File: config.mk
export PLATFORM = ihp-sg13g2
export DESIGN_NAME = spi_slave_if
export DESIGN_NICKNAME = d
export VERILOG_FILES = /design/src/rtl/spi_slave_if_pkg.sv /design/src/rtl/spi_tx_shifter.sv /design/src/rtl/spi_slave_if.sv
export SDC_FILE = /design/constraint.sdc
export NUM_CORES = 1
export LEC_CHECK = 0
export ABC_AREA = 1
export BUFFER_PORTS_ARGS = -buffer_cell sg13g2_buf_2
export CAP_MARGIN = 0
export CORE_ASPECT_RATIO = 1.5
export CORE_MARGIN = 24
export CORE_UTILIZATION = 37
export CTS_CLUSTER_DIAMETER = 150
export CTS_CLUSTER_SIZE = 6
export DETAILED_ROUTE_END_ITERATION = 10
export PLACE_DENSITY = 0.58
export SYNTH_ARGS = -nofsm -noshare
export SYNTH_HDL_FRONTEND = slang
export SYNTH_HIERARCHICAL = 1
export SYNTH_SLANG_ARGS = --single-unit
File: constraint.sdc
create_clock -name clk -period 3.25 [get_ports clk]
set_input_delay 0.65 -clock clk [delete_from_list [all_inputs] [get_ports clk]]
set_output_delay 0.65 -clock clk [all_outputs]
set_load 0.05 [all_outputs]
File: src/rtl/spi_slave_if_pkg.sv
// Shared definitions for the SPI RAM slice: address width, command codes,
// reset levels and the SPI front-end state encoding.
package spi_slave_if_pkg;

  localparam int unsigned ADDR_SIZE = 8;

  // Command codes carried in rx_data[ADDR_SIZE+1:ADDR_SIZE]
  localparam logic [1:0] CMD_WRITE_ADD  = 2'b00;
  localparam logic [1:0] CMD_WRITE_DATA = 2'b01;
  localparam logic [1:0] CMD_READ_ADD   = 2'b10;
  localparam logic [1:0] CMD_READ_DATA  = 2'b11;

  localparam logic ACTIVE_RESET = 1'b0;
  localparam logic INACTIVE     = 1'b1;

  typedef enum logic [2:0] {
    IDLE,
    CHK_CMD,
    WRITE,
    READ_ADD,
    READ_DATA
  } spi_state_e;

endpackage

File: src/rtl/spi_tx_shifter.sv
// Parallel-load, MSB-first serialiser for RAM read data; MISO is registered
// and held at 0 whenever no bits are being driven.
module spi_tx_shifter #(
  parameter int unsigned Width = 8
) (
  input  logic             clk,
  input  logic             rst_n,
  input  logic             clr_i,
  input  logic             load_i,
  input  logic [Width-1:0] data_i,
  output logic             miso_o,
  output logic             busy_o,
  output logic             done_o
);

  localparam int unsigned CntW = $clog2(Width + 1);

  logic [Width-1:0] sreg_q, sreg_d;
  logic [CntW-1:0]  cnt_q, cnt_d;
  logic             miso_q, miso_d;
  logic             done_q, done_d;

  always_comb begin
    sreg_d = sreg_q;
    cnt_d  = cnt_q;
    done_d = done_q;
    miso_d = 1'b0;
    if (clr_i) begin
      cnt_d  = '0;
      done_d = 1'b0;
    end else if (load_i) begin
      sreg_d = data_i;
      cnt_d  = CntW'(Width);
      done_d = 1'b0;
    end else if (cnt_q != '0) begin
      miso_d = sreg_q[Width-1];
      sreg_d = {sreg_q[Width-2:0], 1'b0};
      cnt_d  = cnt_q - CntW'(1);
      if (cnt_q == CntW'(1)) begin
        done_d = 1'b1;
      end
    end
  end

  always_ff @(posedge clk or negedge rst_n) begin
    if (!rst_n) begin
      sreg_q <= '0;
      cnt_q  <= '0;
      miso_q <= 1'b0;
      done_q <= 1'b0;
    end else begin
      sreg_q <= sreg_d;
      cnt_q  <= cnt_d;
      miso_q <= miso_d;
      done_q <= done_d;
    end
  end

  assign miso_o = miso_q;
  assign busy_o = (cnt_q != '0);
  assign done_o = done_q;

endmodule

File: src/rtl/spi_slave_if.sv
// SPI slave front end: deserialises one {cmd, payload} word per frame for the
// RAM and, on read-data frames, serialises the RAM response back on MISO.
module spi_slave_if #(
  parameter int unsigned ADDR_SIZE = spi_slave_if_pkg::ADDR_SIZE
) (
  input  logic                 clk,
  input  logic                 rst_n,
  input  logic                 SS_n,
  input  logic                 MOSI,
  output logic                 MISO,
  output logic [ADDR_SIZE+1:0] rx_data,
  output logic                 rx_valid,
  input  logic [ADDR_SIZE-1:0] tx_data,
  input  logic                 tx_valid
);

  import spi_slave_if_pkg::*;

  localparam int unsigned WordW = ADDR_SIZE + 2;
  localparam int unsigned CntW  = $clog2(WordW + 1);

  spi_state_e       state_q, state_d;
  logic [CntW-1:0]  cnt_q, cnt_d;
  logic [WordW-1:0] shift_q, shift_d;
  logic [WordW-1:0] rx_data_q, rx_data_d;
  logic             rx_valid_q, rx_valid_d;
  logic             rd_addr_received_q, rd_addr_received_d;
  logic             word_done_q, word_done_d;
  logic             tx_load, tx_busy, tx_done;

  always_comb begin
    state_d            = state_q;
    cnt_d              = cnt_q;
    shift_d            = shift_q;
    rx_data_d          = rx_data_q;
    rx_valid_d         = 1'b0;
    rd_addr_received_d = rd_addr_received_q;
    word_done_d        = word_done_q;
    tx_load            = 1'b0;
    if (state_q != IDLE && SS_n == INACTIVE) begin
      // Frame end or abort: any partial word is dropped.
      state_d     = IDLE;
      cnt_d       = '0;
      word_done_d = 1'b0;
    end else begin
      case (state_q)
        IDLE: begin
          if (!SS_n) state_d = CHK_CMD;
        end
        CHK_CMD: begin
          cnt_d       = '0;
          word_done_d = 1'b0;
          if (!MOSI)                   state_d = WRITE;
          else if (rd_addr_received_q) state_d = READ_DATA;
          else                         state_d = READ_ADD;
        end
        WRITE, READ_ADD, READ_DATA: begin
          if (!word_done_q) begin
            if (cnt_q != CntW'(WordW)) begin
              shift_d = {shift_q[WordW-2:0], MOSI};
              cnt_d   = cnt_q + CntW'(1);
            end else begin
              rx_data_d   = shift_q;
              rx_valid_d  = 1'b1;
              word_done_d = 1'b1;
              cnt_d       = '0;
              if (state_q == READ_ADD)       rd_addr_received_d = 1'b1;
              else if (state_q == READ_DATA) rd_addr_received_d = 1'b0;
            end
          end else if (state_q == READ_DATA) begin
            // Single capture per frame; later tx_valid pulses are ignored.
            tx_load = tx_valid && !tx_busy && !tx_done;
          end
        end
        default: state_d = IDLE;
      endcase
    end
  end

  always_ff @(posedge clk or negedge rst_n) begin
    if (!rst_n) begin
      state_q            <= IDLE;
      cnt_q              <= '0;
      shift_q            <= '0;
      rx_data_q          <= '0;
      rx_valid_q         <= 1'b0;
      rd_addr_received_q <= 1'b0;
      word_done_q        <= 1'b0;
    end else begin
      state_q            <= state_d;
      cnt_q              <= cnt_d;
      shift_q            <= shift_d;
      rx_data_q          <= rx_data_d;
      rx_valid_q         <= rx_valid_d;
      rd_addr_received_q <= rd_addr_received_d;
      word_done_q        <= word_done_d;
    end
  end

  spi_tx_shifter #(
    .Width (ADDR_SIZE)
  ) u_tx_shifter (
    .clk    (clk),
    .rst_n  (rst_n),
    .clr_i  (SS_n),
    .load_i (tx_load),
    .data_i (tx_data),
    .miso_o (MISO),
    .busy_o (tx_busy),
    .done_o (tx_done)
  );

  assign rx_data  = rx_data_q;
  assign rx_valid = rx_valid_q;

endmodule

==> flow_summary.json, run 1 <==
{
  "synth_top_area_share_pct": 54.2,
  "wl_per_cell_um": 20.1,
  "critPathTopFamily": "simple AND/OR/NAND/NOR gates",
  "setup_viol": 0,
  "ff2ff_setup_slack_ns": 1.52,
  "crit_buf_inv": 4,
  "finalCritPeriodShare_pct": 56.4,
  "root_buffer": "buf_4",
  "clk_latency_ns": 0.24,
  "dpl_cell_area_um2": 4160,
  "nets": 306,
  "power.density_nw_per_um2": 336,
  "grt_max_degree": 9,
  "status": "complete, no violations",
  "io_buffers": 24,
  "synth_seq_cells": 44,
  "fanout_violations": 0,
  "drive_gt1_share_pct": 24.1,
  "cellLeakagePower_nw": 384,
  "grt_remaining_overflow": 0,
  "fin_skew_ns": 0.00766,
  "crit_type": "input pin to flop",
  "cts-buffers-inserted": 9,
  "yosys.cell_count.top_type": "nand2_1",
  "crit_path_end_kind": "flop",
  "syn_area_um2": 3980,
  "cp.depth": 10,
  "grt_pass1_vias": 1616,
  "hold_path.class": "flop to flop",
  "crit-reg2reg-launch": "u_tx_shifter/cnt_q[0]$_DFFE_PN0P_",
  "taps": 0,
  "drtAntennaViolNets": 0,
  "endpoint": "u_tx_shifter/sreg_q[3]$_DFFE_PN0P_",
  "die_area_um2": 23200,
  "max_clock_freq_mhz": 546,
  "cp.required_ns": 3.36,
  "crit_chain": "buf_2 > nor2_1 > inv_1 > nor4_1 > buf_1 > buf_1 > nand2_1 > o21ai_1 > nand3_1 > nand2_1",
  "cts.repair.resized": 0,
  "wl_um": 5930,
  "globalplace.congestion": 0.487,
  "ys_top_cells_by_count": "nand2_1, dfrbpq_1, inv_1",
  "ctsHoldBuffers": 0,
  "die_h_um": 175,
  "route.detailed.drc": 0,
  "rsz0062_at_grt": "no",
  "r2r_end": "u_tx_shifter/sreg_q[3]$_DFFE_PN0P_",
  "synth_cells": 250,
  "totalPowerFinal_mw": 1.45,
  "period_minus_slack_ns": 1.83,
  "clkSinkCount": 44,
  "cp.arrival_ns": 1.95,
  "final_core_util_pct": 42.2,
  "cts_tree": "done",
  "cap_violations": 0,
  "core_area_um2": 10200,
  "slew_violations": 0,
  "worstSetupStartpointType": "input pin",
  "synth.distinct_cells": 21,
  "reg2reg_depth": 10,
  "syn_avg_cell_area_um2": 15.9,
  "crit_start": "SS_n",
  "grt_pass1_wl_um": 9870,
  "synthFlopType": "dfrbpq_1",
  "start_util_pct": 38.9,
  "synth-seq-area-share_pct": 54.2,
  "io_pins": 25,
  "netlist.top_cell.by_area": "dfrbpq_1",
  "via_per_inst": 5.17,
  "cp_max_fo": 8,
  "yosys_warnings": 4,
  "cts.path.max_buffers": 2,
  "cp_slowest_cell": "nor4_1",
  "slowest_delay_ns": 0.37,
  "first_pass_iters": 4,
  "tightestPinTransition_ns": 0.439,
  "drt-initial-drc-count": 80,
  "peakVddDrop_uv": 3990,
  "syn_to_final_growth_pct": 8.35,
  "postCtsSetupBuffers": 0,
  "postLayoutCellArea_um2": 4310,
  "cts_htree_levels": 3,
  "die_w_um": 133,
  "path_clk_slew_ns": 0.04,
  "max-slew-margin-rel_pct": 82.5,
  "vias": 1525,
  "grtUsageTotal_pct": 3.88,
  "hold_viol_final": 0,
  "synth.top_cells.by_area": "dfrbpq_1, nand2_1, o21ai_1",
  "n_antenna_cell": 0,
  "antenna_found_initial": 0,
  "rows": 32,
  "dp_hpwl_um": 4530,
  "synth_fp_nets": 263,
  "fin_tns_setup_ns": 0
}
## registers in the layout, indices dropped and copies added, names as in the netlist
register and flops:
rx_data 10, rd_addr_received_q 1, u_tx_shifter/cnt_q 4, shift_q 10
state_q 3, word_done_q 1, u_tx_shifter/sreg_q 8, u_tx_shifter/miso_o 1
cnt_q 4, rx_valid 1, u_tx_shifter/done_o 1
## layer usage
layer	track usage [%]	vias up	wire length, um	part of all wire (%)
Metal5	0	-	0	0
Metal4	0	0	6	0.10
Metal3	5.85	4	2510	42
Metal2	10.2	617	3410	58
Metal1	-	904	-	-
## worst min-delay path by stage
stage                                       startpoint                                  to  slack (ns)  depth (start not counted)
floorplan              u_tx_shifter/done_o$_DFFE_PN0P_     u_tx_shifter/done_o$_DFFE_PN0P_        0.26                          2
global placement    u_tx_shifter/sreg_q[7]$_DFFE_PN0P_  u_tx_shifter/sreg_q[7]$_DFFE_PN0P_        0.27                          2
detailed placement              shift_q[5]$_DFFE_PN0P_              rx_data[5]$_DFFE_PN0P_        0.28                          2
CTS                             shift_q[5]$_DFFE_PN0P_              rx_data[5]$_DFFE_PN0P_        0.29                          2
global route                    shift_q[3]$_DFFE_PN0P_              rx_data[3]$_DFFE_PN0P_        0.31                          2
finish                          shift_q[7]$_DFFE_PN0P_              rx_data[7]$_DFFE_PN0P_        0.29                          2
## worst register-to-register path: stages, from the launching register on
cell      delay (ns)
dfrbpq_1        0.22
nor2_1          0.10
nand2_1         0.10
nand2b_1        0.10
nor4_1          0.38
buf_1           0.25
buf_1           0.18
nand2_1         0.08
o21ai_1         0.05
nand3_1         0.10
nand2_1         0.05
## kinds of logic after synthesis
| kind of cell | Yosys count | synth area share, % |
|---|---|---|
| and+or+nand+nor | 123 | 27.3 |
| buffers and inverters | 46 | 9.22 |
| DFF | 44 | 54.2 |
| AOI/OAI and AO/OA | 35 | 8.53 |
| xor gates and xnor gates | 2 | 0.730 |
## layout by cell type, fill, tap and decap left out, types with 9 or more instances in the layout
cell	count
dfrbpq_1	44
nand2_2	22
inv_1	41
nor2_2	10
nand2_1	45
buf_4	9
nor2_1	9
buf_1	15
o21ai_1	27
nand3_1	19
buf_2	24
## layout make-up
type / instances / area (um^2)
Clock inverter: 4 / 21.8
Fill cell: 647 / 5910
Multi-Input combinational cell: 160 / 1460
Inverter: 39 / 220
Clock buffer: 9 / 131
Timing Repair Buffer: 39 / 327
Sequential cell: 44 / 2160
## stage by stage
step	setup slack, ns	instances	hold slack (ns)
floorplan	1.72	250	0.262
global placement	1.23	282	0.275
detailed placement	1.18	282	0.278
CTS	1.43	295	0.291
global route	1.28	295	0.308
finish	1.42	295	0.288
## report_power, final
group	internal (mW)	switching, mW
Sequential	0.877	0.0678
Combinational	0.105	0.174
Clock	0.105	0.120
(Power assumes the default switching activity.)
==> run 2: changes to the inputs <==
==> constraint.sdc (replaced) <==
create_clock -name clk -period 1.7 [get_ports clk]
set_input_delay 0.34 -clock clk [delete_from_list [all_inputs] [get_ports clk]]
set_output_delay 0.34 -clock clk [all_outputs]
set_load 0.05 [all_outputs]
==> flow_summary.json, run 2 (synthesis results as in run 1) <==
{
  "cts.path.max_buffers": 2,
  "cp_slowest_cell": "dfrbpq_1",
  "max-slew-margin-rel_pct": 86.2,
  "first_pass_iters": 4,
  "rows": 32,
  "ctsHoldBuffers": 0,
  "intPower_mw": 2.08,
  "holdPathEnd": "shift_q[0]$_DFFE_PN0P_",
  "hold_viol_final": 0,
  "period_minus_slack_ns": 1.48,
  "hold_path.class": "input pin to flop",
  "route.detailed.drc": 0,
  "cellLeakagePower_nw": 378,
  "die_w_um": 133,
  "dp_hpwl_um": 4770,
  "drtAntennaViolNets": 0,
  "path_clk_slew_ns": 0.04,
  "io_pins": 25,
  "drt-initial-drc-count": 93,
  "hold_depth": 3,
  "final_core_util_pct": 42.6,
  "crit_path_end_kind": "flop",
  "globalplace.congestion": 0.487,
  "grt_pass1_wl_um": 9930,
  "syn_to_final_growth_pct": 9.58,
  "crit_buf_inv": 2,
  "final_common_cell": "nand2_1",
  "cp_max_fo": 8,
  "crit_type": "flop to flop",
  "nFillCells": 660,
  "worstSetupStartpointType": "flop",
  "drive_gt1_share_pct": 24.7,
  "wl_um": 6150,
  "slowest_delay_ns": 0.22,
  "comb_power_share_pct": 19.6,
  "die_h_um": 175,
  "io_buffers": 24,
  "grtUsageTotal_pct": 3.89,
  "power.switching_mw": 0.704,
  "power.density_nw_per_um2": 639,
  "antenna_found_initial": 0,
  "cts-buffers-inserted": 9,
  "core_area_um2": 10200,
  "nets": 310,
  "grt_max_degree": 9,
  "postCtsSetupBuffers": 0,
  "clkSinkCount": 44,
  "cts_tree": "done",
  "fanout_violations": 0,
  "fin_tns_setup_ns": 0,
  "crit_start": "u_tx_shifter/cnt_q[1]$_DFFE_PN0P_",
  "finalCritPeriodShare_pct": 87.2,
  "grt_remaining_overflow": 0,
  "tightestPinTransition_ns": 0.347,
  "cap_violations": 0,
  "crit-reg2reg-launch": "u_tx_shifter/cnt_q[1]$_DFFE_PN0P_",
  "crit_chain": "nor2_1 > nand2_1 > nand2b_1 > nor4_2 > buf_2 > buf_1 > nand2_1 > o21ai_1 > nand3_1 > nand2_1",
  "cts_htree_levels": 3,
  "hp-start": "MOSI",
  "start_util_pct": 38.9,
  "via_per_inst": 5.35,
  "final_cell_mix": "nand2_1, dfrbpq_1, inv_1, o21ai_1, buf_2",
  "clk_latency_ns": 0.23,
  "peakVddDrop_uv": 7880,
  "cp.depth": 10,
  "p_seq_share_pct": 64.9,
  "rsz0062_at_grt": "no",
  "wl_per_cell_um": 20.6,
  "status": "complete, no violations",
  "cp.required_ns": 1.82,
  "taps": 0,
  "critPathMostFrequentCell": "nand2_1",
  "die_area_um2": 23200,
  "setup_viol": 0,
  "root_buffer": "buf_4",
  "n_antenna_cell": 0,
  "slew_violations": 0,
  "p_sw_share_pct": 25.3,
  "clockPowerShare_pct": 15.4,
  "r2r_end": "u_tx_shifter/sreg_q[4]$_DFFE_PN0P_",
  "ff2ff_setup_slack_ns": 0.22,
  "dp_slack_ns": 0.124,
  "max_clock_freq_mhz": 675,
  "fin_ws_ns": 0.218,
  "critPathTopFamily": "simple AND/OR/NAND/NOR gates",
  "cp.arrival_ns": 1.60,
  "vias": 1601,
  "fin_skew_ns": 0.00601,
  "grt_pass1_vias": 1649,
  "reg2reg_depth": 10
}
==> run 2: cell types whose count changed in the layout (fill, tap and decap cells not counted) <==
cell	change
nor4_1	-1
nor4_2	+1
buf_2	+1
buf_4	+1
buf_1	+2
==> run 2: repair_timing <==
item	CTS	global route
endpoints found under the hold margin	0	0
gates resized for setup	0	1
setup endpoints to repair	0	4
==> run 2: cell type report <==
cell class | count | area, um^2 | area share, %
clock buffer | 9 | 131 | 3.00
clock inverter | 4 | 21.8 | 0.500
inverter | 39 | 220 | 5.04
timing repair buffer | 43 | 365 | 8.37
sequential | 44 | 2160 | 49.5
multi-input combinational | 160 | 1470 | 33.6
==> run 2: power groups by stage <==
stage	Combinational (mW)	Sequential (mW)	Clock, mW
2_1_floorplan	0.454	1.80	0
3_3_place_gp	0.541	1.82	0
3_5_place_dp	0.543	1.83	0
4_1_cts	0.548	1.81	0.449
5_1_grt	0.618	1.83	0.490
6_report	0.547	1.81	0.430
==> run 2: per-layer routing <==
layer | up-vias | wire length (um) | global-route usage [%]
Metal3 | 14 | 2570 | 5.86
Metal5 | - | 0 | 0
Metal2 | 674 | 3520 | 10.2
Metal4 | 0 | 64 | 0
Metal1 | 913 | - | -
==> run 2: worst max path at each step <==
stage                                         endpoint
floorplan           u_tx_shifter/sreg_q[0]$_DFFE_PN0P_
CTS                 u_tx_shifter/sreg_q[4]$_DFFE_PN0P_
global placement    u_tx_shifter/sreg_q[1]$_DFFE_PN0P_
global route        u_tx_shifter/sreg_q[4]$_DFFE_PN0P_
detailed placement  u_tx_shifter/sreg_q[4]$_DFFE_PN0P_
finish              u_tx_shifter/sreg_q[4]$_DFFE_PN0P_
==> run 2: metrics by stage <==
step | cells | power, mW | hold WS (ns) | cell area [um^2]
detailed placement | 286 | 2.37 | 0.277 | 4190
finish | 299 | 2.79 | 0.285 | 4360
CTS | 299 | 2.81 | 0.277 | 4350
global placement | 286 | 2.36 | 0.274 | 4190
floorplan | 250 | 2.26 | 0.262 | 3980
global route | 299 | 2.94 | 0.273 | 4360
==> run 2: tightest hold or removal path, cell delays in order <==
cell     delay, ns
buf_2         0.07
nand2_2       0.03
o21ai_1       0.04
==> run 3: changes to the inputs <==
--- a/config.mk
+++ b/config.mk
@@ -17,5 +17,4 @@
 export PLACE_DENSITY = 0.58
 export SYNTH_ARGS = -nofsm -noshare
 export SYNTH_HDL_FRONTEND = slang
-export SYNTH_HIERARCHICAL = 1
 export SYNTH_SLANG_ARGS = --single-unit
==> constraint.sdc (replaced) <==
create_clock -name clk -period 1.5 [get_ports clk]
set_input_delay 0.3 -clock clk [delete_from_list [all_inputs] [get_ports clk]]
set_output_delay 0.3 -clock clk [all_outputs]
set_load 0.05 [all_outputs]
==> flow_summary.json, run 3 <==
{
  "grt_max_degree": 9,
  "grt_pass1_wl_um": 9770,
  "grt_pass1_vias": 1597,
  "setup_viol": 0,
  "die_h_um": 170,
  "postLayoutCellArea_um2": 4150,
  "die_area_um2": 22100,
  "yosys.cell_count.top_type": "nand2_1",
  "n_antenna_cell": 0,
  "root_buffer": "buf_4",
  "crit_chain": "inv_4 > nand3b_1 > nand2_2 > nand2_1 > inv_1 > nand2_1 > buf_1 > o21ai_1",
  "comb_power_share_pct": 18.4,
  "r2r_end": "shift_q[2]$_DFFE_PN0P_",
  "cts_htree_levels": 3,
  "io_pins": 25,
  "clk_latency_ns": 0.23,
  "synthFlopType": "dfrbpq_1",
  "final_cell_mix": "nand2_1, dfrbpq_1, o21ai_1, inv_1, buf_2",
  "synthMuxAreaShare_pct": 0,
  "final_common_cell": "nand2_1",
  "ctsHoldBuffers": 0,
  "nFillCells": 623,
  "synth_fp_nets": 239,
  "synth-seq-area-share_pct": 58.3,
  "path_clk_slew_ns": 0.05,
  "synth-simple-area-share_pct": 24.6,
  "cp.arrival_ns": 1.41,
  "start_util_pct": 38.9,
  "intPower_mw": 2.23,
  "slew_violations": 0,
  "drt-initial-drc-count": 73,
  "rows": 31,
  "ys_top_cells_by_count": "nand2_1, dfrbpq_1, o21ai_1",
  "synth.distinct_cells": 21,
  "synth_top_area_share_pct": 58.3,
  "syn_to_final_growth_pct": 12.3,
  "status": "complete, no violations",
  "core_area_um2": 9510,
  "reg2reg_depth": 8,
  "cp.required_ns": 1.60,
  "netlist.top_cell.by_area": "dfrbpq_1",
  "cp_slowest_cell": "dfrbpq_1",
  "hold_viol_final": 0,
  "hold_path.class": "input pin to flop",
  "crit_type": "flop to flop",
  "clkSinkCount": 44,
  "synth.top_cells.by_area": "dfrbpq_1, nand2_1, o21ai_1",
  "slowest_delay_ns": 0.22,
  "vias": 1540,
  "crit_buf_inv": 3,
  "peakVddDrop_uv": 6240,
  "cap_violations": 0,
  "yosys_warnings": 1,
  "die_w_um": 130,
  "fin_tns_setup_ns": 0,
  "hold_depth": 3,
  "hp-start": "tx_data[0]",
  "synthXorXnorAreaFrac_pct": 1.96,
  "crit-reg2reg-launch": "state_q[0]$_DFFE_PN0P_",
  "synth_seq_cells": 44,
  "route.detailed.drc": 0,
  "drive_gt1_share_pct": 16.1,
  "critPathMostFrequentCell": "nand2_1",
  "rsz0062_at_grt": "no",
  "clockPowerShare_pct": 16.5,
  "holdPathEnd": "u_tx_shifter.sreg_q[0]$_DFFE_PN0P_",
  "io_buffers": 24,
  "cts.path.max_buffers": 2,
  "antenna_found_initial": 0,
  "max-slew-margin-rel_pct": 89.2,
  "dpl_cell_area_um2": 3970,
  "wl_um": 5840,
  "fin_skew_ns": 0.00609,
  "cellLeakagePower_nw": 343,
  "crit_path_end_kind": "flop",
  "ff2ff_setup_slack_ns": 0.19,
  "cp_max_fo": 8,
  "tightestPinTransition_ns": 0.270,
  "synth_comb_area_leader": "simple AND/OR/NAND/NOR gates",
  "p_seq_share_pct": 65.1,
  "first_pass_iters": 4,
  "synth_compound_area_share_pct": 9.38,
  "syn_avg_cell_area_um2": 16.3,
  "syn_area_um2": 3690,
  "finalCritPeriodShare_pct": 87.5,
  "cts_tree": "done",
  "period_minus_slack_ns": 1.31,
  "max_clock_freq_mhz": 762,
  "fanout_violations": 0,
  "grtUsageTotal_pct": 4.03,
  "drtAntennaViolNets": 0,
  "power.density_nw_per_um2": 702,
  "worstSetupStartpointType": "flop",
  "nets": 290,
  "cts-buffers-inserted": 9,
  "taps": 0,
  "grt_remaining_overflow": 0,
  "dp_hpwl_um": 4510,
  "globalplace.congestion": 0.474,
  "wl_per_cell_um": 20.9,
  "power.switching_mw": 0.681,
  "synth_cells": 226,
  "via_per_inst": 5.52,
  "p_sw_share_pct": 23.4,
  "critPathTopFamily": "simple AND/OR/NAND/NOR gates"
}
run 3: cell types whose count changed in the layout (fill, tap and decap cells not counted), sizes merged, moves of 3 or more:
cell / before / now
buf: 52 / 55
nand4: 2 / 8
xnor2: 0 / 3
nor2b: 4 / 1
nand3b: 0 / 3
inv: 43 / 27
o21ai: 27 / 31
nand2: 67 / 74
nor2: 19 / 13
nand3: 19 / 5
run 3: cell families after synthesis:
family | Yosys count
buf+inv | 29
compound gates | 37
simple gates | 111
flops | 44
xor+xnor | 5
run 3: tightest hold or removal path: cells and delay by family:
| kind | cells | cell delay [ns] |
|---|---|---|
| buffers and inverters | 2 | 0.09 |
| AOI/OAI and AO/OA | 1 | 0.05 |
run 3: power by group through the flow:
stage / clock network (mW) / registers, mW / logic [mW]
after floorplan: 0 / 1.90 / 0.392
after global placement: 0 / 1.92 / 0.524
after detailed placement: 0 / 1.92 / 0.528
after CTS: 0.503 / 1.90 / 0.531
after global routing: 0.547 / 1.91 / 0.619
final: 0.481 / 1.90 / 0.535
run 3: per-layer routing:
metal   routed length, um  up-vias  GRT usage, %  part of all wire (%)
Metal2               3360      653          10.6                    58
Metal3               2450       14          5.95                    42
Metal4                 28        2             0                  0.48
Metal5                  7        -             0                  0.12
Metal1                  -      871             -                     -
run 3: final cells by class:
class | instances | area [um^2] | area share, %
multi-input combinational | 153 | 1330 | 32.0
clock inverter | 4 | 21.8 | 0.525
sequential | 44 | 2160 | 52.0
inverter | 23 | 136 | 3.28
timing repair buffer | 46 | 377 | 9.10
clock buffer | 9 | 131 | 3.15
run 3: worst max-delay path by stage:
| stage | slack (ns) | start | cells past startpoint | end |
|---|---|---|---|---|
| finish | 0.19 | state_q[0]$_DFFE_PN0P_ | 8 | shift_q[2]$_DFFE_PN0P_ |
| global route | 0.03 | state_q[0]$_DFFE_PN0P_ | 8 | shift_q[7]$_DFFE_PN0P_ |
| CTS | 0.13 | state_q[0]$_DFFE_PN0P_ | 8 | shift_q[7]$_DFFE_PN0P_ |
| detailed placement | 0.16 | state_q[0]$_DFFE_PN0P_ | 8 | shift_q[7]$_DFFE_PN0P_ |
| global placement | 0.13 | state_q[0]$_DFFE_PN0P_ | 8 | shift_q[5]$_DFFE_PN0P_ |
| floorplan | 0.46 | state_q[0]$_DFFE_PN0P_ | 9 | u_tx_shifter.sreg_q[1]$_DFFE_PN0P_ |
run 3: repair_timing:
action / 4_1_cts / 5_1_grt
setup buffers: 0 / 3
resized for setup: 0 / 0
endpoints found under the setup margin: 0 / 9
run 3: stage by stage:
step	hold slack, ns	total power, mW	std cells	util (%)	worst slack (ns)
floorplan	0.257	2.30	226	-	0.457
global placement	0.269	2.44	263	41.8	0.134
detailed placement	0.269	2.45	263	41.8	0.156
CTS	0.233	2.93	276	43.4	0.130
global route	0.237	3.07	279	43.6	0.0261
finish	0.240	2.91	279	43.6	0.187
